--- config.mk ---
export PLATFORM = ihp-sg13g2
export DESIGN_NAME = pwm_breathe_ctrl
export DESIGN_NICKNAME = d
export VERILOG_FILES = /design/src/rtl/pwm_pkg.sv /design/src/rtl/pwm_event_counter.sv /design/src/rtl/pwm_breathe_ctrl.sv
export SDC_FILE = /design/constraint.sdc
export NUM_CORES = 1
export LEC_CHECK = 0
export ABC_AREA = 1
export BUFFER_PORTS_ARGS = -buffer_cell sg13g2_buf_2
export CAP_MARGIN = 5
export CORE_MARGIN = 18
export CORE_UTILIZATION = 50
export CTS_BUF_LIST = sg13g2_buf_8
export CTS_CLUSTER_DIAMETER = 150
export DETAILED_ROUTE_END_ITERATION = 8
export HOLD_SLACK_MARGIN = 0.1
export PLACE_DENSITY = 0.77
export SYNTH_ARGS = -nofsm -noshare
export SYNTH_HDL_FRONTEND = slang
export SYNTH_SLANG_ARGS = --single-unit
--- constraint.sdc ---
create_clock -name i_clk -period 2.4 [get_ports i_clk]
set_input_delay 0.24 -clock i_clk [delete_from_list [all_inputs] [get_ports i_clk]]
set_output_delay 0.24 -clock i_clk [all_outputs]
set_load 0.1 [all_outputs]
--- src/rtl/pwm_pkg.sv ---
// Shared definitions for the breathing-PWM controller: phase encoding,
// default period width and the full-duty compare helper.
package pwm_pkg;

  localparam int DEFAULT_TOP_WIDTH = 8;

  localparam logic [2:0] ST_IDLE      = 3'd0;
  localparam logic [2:0] ST_LOAD      = 3'd1;
  localparam logic [2:0] ST_RAMP_UP   = 3'd2;
  localparam logic [2:0] ST_HOLD_HIGH = 3'd3;
  localparam logic [2:0] ST_RAMP_DOWN = 3'd4;
  localparam logic [2:0] ST_HOLD_LOW  = 3'd5;

  // A compare of top+1 keeps the output high for the whole period.
  function automatic logic [31:0] max_compare(input logic [31:0] top);
    return top + 32'd1;
  endfunction

endpackage

--- src/rtl/pwm_event_counter.sv ---
// Counts qualified pulses and flags the pulse that reaches the terminal
// count, wrapping back to zero on that same pulse.
module pwm_event_counter #(
  parameter int WIDTH    = 8,
  parameter int TERMINAL = 4
) (
  input  logic clk,
  input  logic rst,
  input  logic clear,
  input  logic pulse,
  output logic done
);

  localparam logic [WIDTH-1:0] LAST = WIDTH'(TERMINAL - 1);

  logic [WIDTH-1:0] count;

  assign done = pulse && (count == LAST);

  // Advance on each qualified pulse, restarting after the terminal one.
  always_ff @(posedge clk) begin
    if (rst || clear) begin
      count <= '0;
    end else if (pulse) begin
      count <= done ? '0 : count + WIDTH'(1);
    end
  end

endmodule

--- src/rtl/pwm_breathe_ctrl.sv ---
// Breathing-fade controller for the pwm block: loads the period once per
// run, then ramps the compare value up, holds, ramps down, holds, repeat.
// Compare changes only land on pwm cycle boundaries.
module pwm_breathe_ctrl
  import pwm_pkg::*;
#(
  parameter int TOP_WIDTH   = DEFAULT_TOP_WIDTH,
  parameter int DIVIDE      = 4,
  parameter int HOLD_CYCLES = 64
) (
  input  logic                 i_clk,
  input  logic                 i_rst,
  input  logic                 i_enable,
  input  logic [TOP_WIDTH-1:0] i_top,
  input  logic [TOP_WIDTH-1:0] i_step,
  input  logic                 i_cycle_end,
  output logic [TOP_WIDTH-1:0] o_top,
  output logic                 o_top_valid,
  output logic [TOP_WIDTH:0]   o_compare,
  output logic                 o_compare_valid,
  output logic [2:0]           o_phase
);

  localparam int CW = TOP_WIDTH + 1;
  localparam int AW = TOP_WIDTH + 2;

  logic [2:0]    state;
  logic [AW-1:0] max_ext;
  logic [AW-1:0] step_ext;
  logic [AW-1:0] cmp_ext;
  logic [AW-1:0] up_sum;
  logic [AW-1:0] next_up;
  logic [AW-1:0] next_down;
  logic          in_ramp;
  logic          in_hold;
  logic          running;
  logic          disable_now;
  logic          div_done;
  logic          hold_done;

  assign o_phase = state;

  // Compare arithmetic carries an extra bit so up-steps cannot wrap
  // before the saturation check.
  assign max_ext   = AW'(max_compare(32'(o_top)));
  assign step_ext  = (i_step == '0) ? AW'(1) : AW'(i_step);
  assign cmp_ext   = AW'(o_compare);
  assign up_sum    = cmp_ext + step_ext;
  assign next_up   = (up_sum >= max_ext) ? max_ext : up_sum;
  assign next_down = (cmp_ext <= step_ext) ? '0 : cmp_ext - step_ext;

  assign in_ramp     = (state == ST_RAMP_UP) || (state == ST_RAMP_DOWN);
  assign in_hold     = (state == ST_HOLD_HIGH) || (state == ST_HOLD_LOW);
  assign running     = (state != ST_IDLE) && (state != ST_LOAD);
  assign disable_now = running && i_cycle_end && !i_enable;

  pwm_event_counter #(
    .WIDTH    (8),
    .TERMINAL (DIVIDE)
  ) u_divide_counter (
    .clk   (i_clk),
    .rst   (i_rst),
    .clear (state == ST_LOAD),
    .pulse (in_ramp && i_cycle_end && i_enable),
    .done  (div_done)
  );

  pwm_event_counter #(
    .WIDTH    (16),
    .TERMINAL (HOLD_CYCLES)
  ) u_hold_counter (
    .clk   (i_clk),
    .rst   (i_rst),
    .clear (state == ST_LOAD),
    .pulse (in_hold && i_cycle_end && i_enable),
    .done  (hold_done)
  );

  // Phase sequencing and compare updates; a pending disable beats any step
  // that falls on the same cycle boundary.
  always_ff @(posedge i_clk) begin
    if (i_rst) begin
      state           <= ST_IDLE;
      o_top           <= '0;
      o_top_valid     <= 1'b0;
      o_compare       <= '0;
      o_compare_valid <= 1'b0;
    end else begin
      o_top_valid     <= 1'b0;
      o_compare_valid <= 1'b0;
      case (state)
        ST_IDLE: begin
          o_compare <= '0;
          if (i_enable) begin
            o_top           <= i_top;
            o_top_valid     <= 1'b1;
            o_compare_valid <= 1'b1;
            state           <= ST_LOAD;
          end
        end
        ST_LOAD: begin
          state <= ST_RAMP_UP;
        end
        default: begin
          if (disable_now) begin
            o_compare       <= '0;
            o_compare_valid <= 1'b1;
            state           <= ST_IDLE;
          end else begin
            case (state)
              ST_RAMP_UP: begin
                if (div_done) begin
                  o_compare       <= CW'(next_up);
                  o_compare_valid <= 1'b1;
                  if (next_up == max_ext) state <= ST_HOLD_HIGH;
                end
              end
              ST_HOLD_HIGH: begin
                if (hold_done) state <= ST_RAMP_DOWN;
              end
              ST_RAMP_DOWN: begin
                if (div_done) begin
                  o_compare       <= CW'(next_down);
                  o_compare_valid <= 1'b1;
                  if (next_down == '0) state <= ST_HOLD_LOW;
                end
              end
              ST_HOLD_LOW: begin
                if (hold_done) state <= ST_RAMP_UP;
              end
              default: begin
                state <= ST_IDLE;
              end
            endcase
          end
        end
      endcase
    end
  end

endmodule

; Word level (Yosys, flattened, before mapping)
; Cells that the tools add are included.
[word_totals]
ff_bits = 46
word_cells = 82
[classes]
eq_ne = 18
bitwise_logic = 2
reduce_logical = 23
addsub = 5
muxes = 25
order_cmp = 2
[ops]
columns = cell, n
row1 = $pmux W9 S2, 2
row2 = $ne A5 B2 Y1 const B, 6
row3 = $mux W9, 3
row4 = $mux W3, 8
row5 = $mux W10, 2
row6 = $add A16 B1 Y16 const B, 1
row7 = $eq A16 B6 Y1 const B, 1
row8 = $mux W16, 1
row9 = $mux W8, 2
row10 = $pmux W3 S4, 1
row11 = $add A9 B8 Y10, 1
row12 = $eq A10 B9 Y1, 1
row13 = $ge A10 B9 Y1, 1
row14 = $logic_not A10 Y1, 1
row15 = $sub A9 B8 Y10, 1
row16 = $add A8 B1 Y9 const B, 1
row17 = $le A9 B8 Y1, 1
row18 = $logic_and A1 B1 Y1, 9
row19 = $add A8 B1 Y8 const B, 1
row20 = $eq A8 B2 Y1 const B, 1
row21 = $logic_not A8 Y1, 1
row22 = $ne A4 B2 Y1 const B, 2
row23 = $reduce_and A7 Y1, 1
row24 = $eq A3 B2 Y1 const B, 2
row25 = 16 further kinds, 24

; Depth between registers and ports, before layout
; Gate-level depths: netlist of the first run.
[depth]
ltp_word = 11
mapped_depth = 29

; By module
; From an unflattened synthesis of the first run, not the netlist that was laid out.
[hier_totals]
hier_cells = 479
hier_area_um2 = 5947.6
[modules_own_cells]
columns = module, cells_each, seq_area_each_um2, area_per_inst_um2, instances
row1 = pwm_breathe_ctrl, 338, 1077.8, 3815.7, 1
row2 = pwm_event_counter at u_hold_counter, 94, 783.8, 1418.9, 1
row3 = pwm_event_counter at u_divide_counter, 47, 391.9, 713.1, 1

; Least setup slack after synthesis of the first run
; No wires, ideal clock.
[synth_path]
kind = register to register
start = register o_compare[1]
end = register o_compare[1]
path_stages_with_launch = 24
period_less_slack_ns = 2.266
required_ns = 2.273
slack_ns = 0.134
arrival_time_ns = 2.139
cell_sequence = dfrbpq_1 -> xor2_1 -> nand3_1 -> nand2_2 -> nand2_2 -> nand2_2 -> nand2_2 -> nand2_2 -> nand2_2 -> nand2_2 -> nand2_2 -> nand2_2 -> nand2_2 -> nand2_2 -> nand2_2 -> a21oi_2 -> nor2_2 -> nand2_2 -> nand2_2 -> nor2b_2 -> nand3_1 -> nand3_1 -> nand2_1 -> a21oi_2
[synth_between]
elab_chain_len = 7
word_cells_on_any_way = 11
classes_between = add/sub (2) / order compare (2) / mux (7)
[synth_lines]
columns = item, line_no
row1 = start: declaration, pwm_breathe_ctrl.sv:19  ; output logic [TOP_WIDTH:0] o_compare,
row2 = start signal: assignment, pwm_breathe_ctrl.sv:113  ; o_compare <= CW'(next_up);
row3 = start signal: assignment, pwm_breathe_ctrl.sv:123  ; o_compare <= CW'(next_down);
row4 = $add A9 B8 Y10, pwm_breathe_ctrl.sv:48  ; assign up_sum = cmp_ext + step_ext;
row5 = $ge A10 B9 Y1, pwm_breathe_ctrl.sv:49  ; assign next_up = (up_sum >= max_ext) ? max_ext : up_sum;
row6 = $mux W10, pwm_breathe_ctrl.sv:49
row7 = $mux W9, pwm_breathe_ctrl.sv:112  ; if (div_done) begin
row8 = $pmux W9 S2 *, pwm_breathe_ctrl.sv:110  ; case (state)
row9 = $mux W9 *, pwm_breathe_ctrl.sv:105  ; if (disable_now) begin
row10 = $pmux W9 S2 *, pwm_breathe_ctrl.sv:91  ; case (state)
; Every way passes the cells marked *; elsewhere a longest branch is shown, timed or not. The select of a mux whose other input is x is not followed.
; A chain may end at the register's enable or synchronous reset.

; Worst setup path after layout of the first run
[layout_path]
start = register o_compare[1]
end = register o_compare[3]
; The elaborated chain is that of the path after synthesis.

==> results of run 1 <==
[layer usage]
| metal | vias up | GRT usage [%] | share of wire, % |
|---|---|---|---|
| Metal1 | 1673 | - | - |
| Metal2 | 1299 | 19.43 | 55 |
| Metal3 | 79 | 10.45 | 41 |
| Metal4 | 0 | 0.04415 | 3.8 |
| Metal5 | - | 0 | 0 |
[flip-flops by register name, indices dropped and copies added (netlist names)]
name / cells
u_divide_counter.count: 8
u_hold_counter.count: 16
o_compare: 9
o_top_valid: 1
o_top: 8
o_phase: 3
o_compare_valid: 1
[worst max-delay path, stage by stage, from the launching register on]
cell,delay [ns]
dfrbpq_1,0.23
xor2_1,0.20
nand3_1,0.17
nand2_2,0.07
nand2_2,0.06
nand2_2,0.04
nand2_2,0.06
nand2_2,0.05
nand2_2,0.06
nand2_2,0.05
nand2_2,0.09
nand2_2,0.07
nand2_2,0.06
nand2_2,0.04
nand2_2,0.10
a21oi_2,0.09
nor2_2,0.04
nand2_2,0.06
nand2_2,0.06
nor2b_2,0.15
nand3_1,0.12
nand3_1,0.06
nand2_1,0.07
a21oi_2,0.07
[where the power goes]
group,internal [mW],total (mW),switching (mW)
Clock,0.278,0.469,0.191
Sequential,1.13,1.17,0.0374
Combinational,0.195,0.731,0.536
[metrics by stage]
stage / hold slack (ns) / cell area [um^2]
after floorplan: 0.2644 / 6167
after global placement: 0.2739 / 6548
after detailed placement: 0.2922 / 6548
after CTS: 0.2403 / 6771
after global routing: 0.2409 / 6771
final: 0.2499 / 6771
[path summary, 6_finish.rpt]
| check | endpoint | startpoint | cells past startpoint | slack (ns) |
|---|---|---|---|---|
| worst max-delay path | o_compare[3] | o_compare[1] | 23 | 0.20 |
| worst min-delay path | o_compare[7] | i_rst | 2 | 0.25 |
| worst max register to register | o_compare[3] | o_compare[1] | 23 | 0.20 |
| worst min register to register | u_hold_counter.count[1] | u_hold_counter.count[1] | 2 | 0.30 |
[layout make-up]
class,instances,area share [%]
timing repair buffer,53,6.779
sequential,46,33.28
tie,46,4.930
multi-input combinational,337,45.63
inverter,71,6.083
clock inverter,2,0.1608
clock buffer,9,3.135
[cells by family after synthesis]
| logic type | after synthesis | share of synthesized area, % |
|---|---|---|
| other | 1 | 0.1243 |
| XOR/XNOR | 23 | 5.716 |
| AO/OA/AOI/OAI | 61 | 10.44 |
| AND/OR/NAND/NOR | 253 | 36.75 |
| flip-flops | 46 | 38.58 |
| buffers and inverters | 80 | 8.388 |
[synthesized netlist by cell type]
| cell | instances |
|---|---|
| nor3_1 | 23 |
| nand2_2 | 25 |
| inv_2 | 11 |
| a21o_1 | 2 |
| dfrbpq_1 | 46 |
| buf_4 | 1 |
| nand3_1 | 49 |
| a221oi_1 | 1 |
| nand2_1 | 92 |
| nor2_2 | 5 |
| and2_2 | 1 |
| xor2_1 | 3 |
| o21ai_1 | 21 |
| and3_1 | 1 |
| buf_1 | 5 |
| inv_1 | 59 |
| buf_2 | 3 |
| a21oi_1 | 29 |
| nand4_1 | 3 |
| nor2b_2 | 2 |
| nand3b_1 | 1 |
| nor4_1 | 3 |
| inv_4 | 1 |
| nand2b_2 | 1 |
| tiehi | 1 |
| nor3_2 | 1 |
| nand2b_1 | 4 |
| a21oi_2 | 8 |
| xnor2_1 | 20 |
| nor2_1 | 42 |
==> impl_metrics.ini, run 1 <==
[grt]
grt.overflow.total = 0
grt_use_total_pct = 7.190
grt_pass1_vias = 3060
antenna_found_initial = 0
grt_max_degree = 9
grt_pass1_wl_um = 17760

[floorplanning]
die_h_um = 144.1
die_area_um2 = 20760
dieWidth_um = 144.1
n_tap_cell = 0
io_pins = 42
core_area_um2 = 11380
fp-row-count = 28
start_util_pct = 51.32

[yosys]
synth.distinct_cells = 30
synth-seq-area-share_pct = 38.58
synth_top_area_share_pct = 38.58
avgSynthCellArea_um2 = 12.59
synth.area.top_cells = dfrbpq_1 39%, nand2_1 11%, nand3_1 7.6%
synthCells = 464
yosys.area.top_type = dfrbpq_1
syn-cell-area_um2 = 5841
ys_ff_latch = 46
yosys_warnings = 1

[timing]
fmax_mhz = 453.6
slew_viol_final = 0
slew_headroom_pct = 88.59
rsz0062_at_grt = false
worst_slew_pin_slew_ns = 0.2861
timing.setup.tns_ns = 0
drv_fanout = 0
skew_ns = 0.001370
setup_slack_ns = 0.1954
finalCritPeriodShare_pct = 91.86
min_period_ns = 2.205
hold_viol_final = 0
setup_violations = 0

[cells_and_area]
drive_above_1_share_pct = 18.62
seqCellArea_um2 = 2253
fin_util_pct = 59.50
n_fill_cell = 661
area_growth_pct = 15.94
n_antenna_cell = 0
fin_cells = 564
layout_commonest_cell = nand2_1
multiInputGateArea_um2 = 3090
nets = 584
layout_common_cells = 92 x nand2_1, 61 x inv_1, 49 x nand3_1

[critical_path]
cp-end-kind = flip-flop
crit_type = flip-flop to flip-flop
critPathRequiredTime_ns = 2.44
start_kind = flip-flop
path_max_fanout = 7
arrival_ns = 2.25

[placement]
port_buffers = 41
dp.cells = 553
dpl.hpwl_um = 8715
post-place-ws_ns = 0.1184
gp_congestion = 0.4771

[route]
drtPass1Iterations = 4
post_drt_wl_per_cell_um = 18.69
detail-route-antenna-nets = 0
wl_metal2_um = 5788
drtIter0Drc = 200
drt_wl_total_um = 10540
routed_via_density = 5.410
metal3WireLength_um = 4354
vias = 3051
wl_metal4_um = 400
drc_errors = 0

[outcome]
outcome = finished, final reports clean

[clock_network]
cts_buffers = 9
h-tree-depth = 3
clkTransAtPathRegs_ns = 0.03
cts_hold_buf = 0
cts_tree = done
postCtsSetupBuffers = 0
cts_resized = 0
clockBufferDepth = 2
clkLatencyLatePin_ns = 0.17
clock-root-buffer = buf_8
clock_sinks = 46

[flow_run]
maxCapViolCount = 0

[power]
leakage_nw = 313.8
peakVddDrop_uv = 2628
power_density_nw_per_um2 = 349.9
power_mw = 2.369

[min_path]
hp-class = input port to flip-flop
Note: power is estimated with default switching activity, not from simulation.
==> inputs of run 2 (changes only) <==
--- a/config.mk
+++ b/config.mk
@@ -14,4 +14,5 @@
 export CTS_CLUSTER_DIAMETER = 150
 export DETAILED_ROUTE_END_ITERATION = 8
+export GPL_ROUTABILITY_DRIVEN = 1
 export HOLD_SLACK_MARGIN = 0.1
 export PLACE_DENSITY = 0.77
==> constraint.sdc (replaced) <==
create_clock -name i_clk -period 2.4 [get_ports i_clk]
set_input_delay 0.48 -clock i_clk [delete_from_list [all_inputs] [get_ports i_clk]]
set_output_delay 0.48 -clock i_clk [all_outputs]
set_load 0.1 [all_outputs]
==> run 2 against run 1 <==
  * Cell area grew 4.9%
  * Setup slack lost 0.049 ns
  * Routed wire length grew 5.9%
  * Fmax shrank 2.2%
  * Register-to-register slack gained 0.07 ns
  * Clock power is essentially flat
  * Utilization grew 2.9 points
  * Clock skew grew 0.0012 ns
  * Sequential share of layout area shrank 1.6 points
  * Sequential cell count is the same
  * Largest power group unchanged
  * First-iteration DRC count grew 2.0%
==> impl_metrics.ini, run 2 (synthesis results as in run 1) <==
[power]
clkPwrFrac_pct = 19.5
power_density_nw_per_um2 = 339.2
combPwrFrac_pct = 32.0
peakVddDrop_uv = 4107
seqPwrFrac_pct = 48.5
power_mw = 2.410
p_int_mw = 1.627
switchingPower_uw = 782.7
swShare_pct = 32.48
leakage_nw = 295.3

[clock_network]
h-tree-depth = 3
clock-root-buffer = buf_8
cts_tree = done
cts_buffers = 9
clock_sinks = 46
clkTransAtPathRegs_ns = 0.03
clockBufferDepth = 2
clkLatencyLatePin_ns = 0.17

[timing]
drv_fanout = 0
skew_ns = 0.002615
hold_slack_ns = 0.2922
min_period_ns = 2.253
worst_slew_pin_slew_ns = 0.2883
slew_headroom_pct = 88.50
hold_viol_final = 0
finalCritPeriodShare_pct = 93.89
setup_violations = 0
slew_viol_final = 0
fmax_mhz = 443.8

[grt]
antenna_found_initial = 0
grt_pass1_vias = 3103
grt_use_total_pct = 7.319
grt_pass1_wl_um = 18010
grt.overflow.total = 0
grt_max_degree = 9

[floorplanning]
die_area_um2 = 20760
die_h_um = 144.1
start_util_pct = 51.32
fp-row-count = 28
core_area_um2 = 11380
io_pins = 42
dieWidth_um = 144.1
n_tap_cell = 0

[cells_and_area]
largest_register_ff_count = 16
largest_register = u_hold_counter.count
layout_commonest_cell = nand2_1
nets = 617
area_growth_pct = 21.65
n_antenna_cell = 0
top_regs = u_hold_counter.count: 16 flops, o_compare: 9 flops
layout_common_cells = 86 x nand2_1, 59 x inv_1, 49 x nand3_1
drive_above_1_share_pct = 20.77

[critical_path]
cp_top_family = simple AND/OR/NAND/NOR gates
cp-startpoint = i_step[5]
start_kind = input port
crit_slowest_cell = nand3_1
path_buf_inv = 3
critPathCapture = o_compare[7]
r2r_end = u_hold_counter.count[15]
worstReg2RegStart = o_phase[0]
critPathMaxStageDelay_ns = 0.11
path_max_fanout = 5
cp-end-kind = flip-flop
arrival_ns = 2.30
path_depth = 29
crit_top_cell = nand2_2
critPathRequiredTime_ns = 2.45
crit_type = input port to flip-flop
rrSetupSlack_ns = 0.27
rr_worst_depth = 29

[route]
drtIter0Drc = 204
vias = 3216
routed_via_density = 5.387
drtPass1Iterations = 4
post_drt_wl_per_cell_um = 18.71
drt_wl_total_um = 11170
drc_errors = 0
detail-route-antenna-nets = 0

[placement]
dpl.hpwl_um = 8840
gp_congestion = 0.4716
port_buffers = 41

[outcome]
outcome = finished, final reports clean

[flow_run]
maxCapViolCount = 0

[min_path]
hp-class = flip-flop to flip-flop
## run 2: cell count changes in the layout (fill, tap and decap cells not counted), sizes merged
cell / change
buf: +33
## run 2: how the worst min path moves through the flow
stage | start | endpoint | slack, ns | cells after the start
floorplan | u_divide_counter.count[2] | u_divide_counter.count[2] | 0.26 | 2
global placement | u_divide_counter.count[2] | u_divide_counter.count[2] | 0.28 | 2
detailed placement | u_divide_counter.count[2] | u_divide_counter.count[2] | 0.29 | 2
CTS | u_divide_counter.count[2] | u_divide_counter.count[2] | 0.29 | 2
global route | u_hold_counter.count[1] | u_hold_counter.count[1] | 0.31 | 2
finish | u_divide_counter.count[2] | u_divide_counter.count[2] | 0.29 | 2
## run 2: final cells by class
class                   count  area, um^2
clock inverters             2       10.89
repair buffers             86       736.6
inverters                  71       415.5
flip-flops and latches     46        2253
fillers                   651        4275
multi-input cells         337        3143
clock buffers               9       212.3
tie cells                  46       333.8
## run 2: layer usage
layer	GRT usage, %	vias to the layer above	share of wire, %	routed length [um]
Metal3	10.41	87	39	4320
Metal1	-	1741	-	-
Metal2	20.11	1388	57	6343
Metal5	0	-	0	0
Metal4	0	0	4.5	505
## run 2: through the flow
step	setup TNS (ns)	std cells	setup WS (ns)	utilization, %	instance area, um^2
floorplan	0	509	0.1338	-	6167
global placement	-0.2252	576	-0.06088	59.22	6739
detailed placement	-0.4914	576	-0.1090	59.22	6739
CTS	0	587	0.06978	61.18	6962
global route	-0.02295	597	-0.01193	62.44	7105
finish	0	597	0.1467	62.44	7105
## run 2: timing repair
action	4_1_cts	5_1_grt
resized for setup	0	16
hold buffers	0	0
endpoints found under the setup margin	0	11
setup buffers	0	10
## run 2: worst min-delay path, cell delays in order (launching register included)
cell      delay, ns
dfrbpq_1       0.18
a21oi_1        0.05
nor3_1         0.03
## run 2: power by group through the flow
stage / combinational (mW) / sequential (mW) / clock [mW]
final: 0.770 / 1.17 / 0.471
after global routing: 0.845 / 1.18 / 0.520
after CTS: 0.756 / 1.17 / 0.490
after detailed placement: 0.753 / 1.18 / 0
after global placement: 0.741 / 1.18 / 0
after floorplan: 0.361 / 1.38 / 0
==> inputs of run 3 (changes only) <==
BUFFER_PORTS_ARGS = default   (was -buffer_cell sg13g2_buf_2)
DONT_BUFFER_PORTS = 1   (was default)
PLACE_DENSITY = 0.73   (was 0.77)
==> run 3 against run 2 <==
  * Critical path depth shrank 4
  * Clock-buffer cell count stayed put
  * Clock power up 0.8%
  * Hold slack worse by 0.0048 ns
  * Clock skew increased by 0.0011 ns
  * Cell count shrank 8.9%
  * Critical endpoint is now o_compare[6]
  * Cell area decreased by 7.6%
  * Non-clock buffer count fell by 53
  * Total power fell by 3.0%
  * Utilization decreased by 4.7 points
==> impl_metrics.ini, run 3 (synthesis results as in run 1) <==
[outcome]
outcome = finished, final reports clean

[critical_path]
rr_worst_depth = 23
cp-startpoint = i_step[7]
critPathRequiredTime_ns = 2.45
arrival_ns = 2.30
crit_type = input port to flip-flop
worstReg2RegStart = o_compare[1]
critPathMaxStageDelay_ns = 0.15
crit_top_cell = nand2_2
r2r_end = o_compare[6]
rrSetupSlack_ns = 0.24
start_kind = input port
crit_slowest_cell = nor2b_2
path_max_fanout = 7
cp-end-kind = flip-flop
critPathCapture = o_compare[6]

[cells_and_area]
layout_common_cells = 92 x nand2_1, 61 x inv_1, 49 x nand3_1
final_area_um2 = 6568
drive_above_1_share_pct = 12.50
largest_register = u_hold_counter.count
largest_register_ff_count = 16
layout_commonest_cell = nand2_1
n_antenna_cell = 0
area_growth_pct = 12.46
fin_util_pct = 57.72
n_fill_cell = 637
multiInputGateArea_um2 = 3104
nets = 564
seqCellArea_um2 = 2253
top_regs = u_hold_counter.count: 16 flops, o_compare: 9 flops

[route]
wl_metal4_um = 399
routed_via_density = 5.520
wl_metal2_um = 5648
drtPass1Iterations = 4
vias = 3003
post_drt_wl_per_cell_um = 19.28
drt_wl_total_um = 10490
drtIter0Drc = 216
metal3WireLength_um = 4441
detail-route-antenna-nets = 0
drc_errors = 0

[floorplanning]
io_pins = 42
dieWidth_um = 144.1
die_h_um = 144.1
core_area_um2 = 11380
die_area_um2 = 20760
n_tap_cell = 0
start_util_pct = 51.32
fp-row-count = 28

[timing]
slew_headroom_pct = 81.81
setup_violations = 0
setup_slack_ns = 0.1470
hold_viol_final = 0
hold_slack_ns = 0.2874
skew_ns = 0.003745
slew_viol_final = 0
drv_fanout = 0
finalCritPeriodShare_pct = 93.87
fmax_mhz = 443.9
min_period_ns = 2.253
worst_slew_pin_slew_ns = 0.4560

[clock_network]
clock-root-buffer = buf_8
clock_sinks = 46
h-tree-depth = 3
cts_buffers = 9
clkTransAtPathRegs_ns = 0.03
clockBufferDepth = 2
cts_tree = done
cts_hold_buf = 0
clkLatencyLatePin_ns = 0.17

[power]
switchingPower_uw = 754.2
clkPwrFrac_pct = 20.3
leakage_nw = 327.3
swShare_pct = 32.27
combPwrFrac_pct = 28.6
power_mw = 2.337
peakVddDrop_uv = 4163
power_density_nw_per_um2 = 355.8
seqPwrFrac_pct = 51.1
p_int_mw = 1.582

[placement]
place_area_um2 = 6323
gp_congestion = 0.4710
post-place-ws_ns = 0.006107
port_buffers = 0
dpl.hpwl_um = 8603

[flow_run]
maxCapViolCount = 0

[grt]
antenna_found_initial = 0
grt_max_degree = 14
grt_pass1_wl_um = 17100
grt_use_total_pct = 6.991
grt_pass1_vias = 2968
grt.overflow.total = 0

[min_path]
holdPathStages = 2
hp-class = flip-flop to flip-flop
[run 3: cell types whose count changed in the layout (fill, tap and decap cells not counted), sizes merged]
cell	delta
buf	-53
[run 3: worst min path at each step]
stage	slack (ns)	endpoint	start
final	0.29	u_divide_counter.count[2]	u_divide_counter.count[2]
after detailed placement	0.28	u_divide_counter.count[2]	u_divide_counter.count[2]
after CTS	0.29	u_divide_counter.count[2]	u_divide_counter.count[2]
after floorplan	0.26	u_divide_counter.count[2]	u_divide_counter.count[2]
after global placement	0.28	u_divide_counter.count[2]	u_divide_counter.count[2]
after global routing	0.32	u_divide_counter.count[2]	u_divide_counter.count[2]
[run 3: stage by stage]
| stage | instances | TNS, ns |
|---|---|---|
| CTS | 543 | 0 |
| global placement | 532 | 0 |
| global route | 544 | -0.03710 |
| detailed placement | 532 | 0 |
| finish | 544 | 0 |
| floorplan | 509 | 0 |
[run 3: repair_timing]
| action | CTS | global route |
|---|---|---|
| resized for setup | 0 | 3 |
| setup buffers | 0 | 1 |
| setup endpoints to repair | 0 | 10 |
[run 3: layer usage]
metal / GRT usage (%) / vias to the layer above / share of wire (%)
Metal1: - / 1626 / -
Metal5: 0 / - / 0
Metal2: 17.90 / 1320 / 54
Metal3: 10.80 / 57 / 42
Metal4: 0.1766 / 0 / 3.8
[run 3: worst max-delay path, delay by kind of cell]
family	cells	cell delay, ns
AOI/OAI and AO/OA	2	0.16
and+or+nand+nor	23	1.69
[run 3: area by class of cell]
type / instances / share of cell area [%]
inverters: 71 / 6.271
clock buffers: 9 / 3.232
repair buffers: 33 / 3.674
multi-input cells: 337 / 47.27
flip-flops and latches: 46 / 34.31
clock inverters: 2 / 0.1657
tie cells: 46 / 5.083
[run 3: power by group through the flow]
stage	clock network [mW]	logic (mW)	registers [mW]
floorplan	0	0.361	1.38
global placement	0	0.663	1.20
detailed placement	0	0.664	1.20
CTS	0.488	0.666	1.19
global route	0.517	0.734	1.20
finish	0.475	0.669	1.19
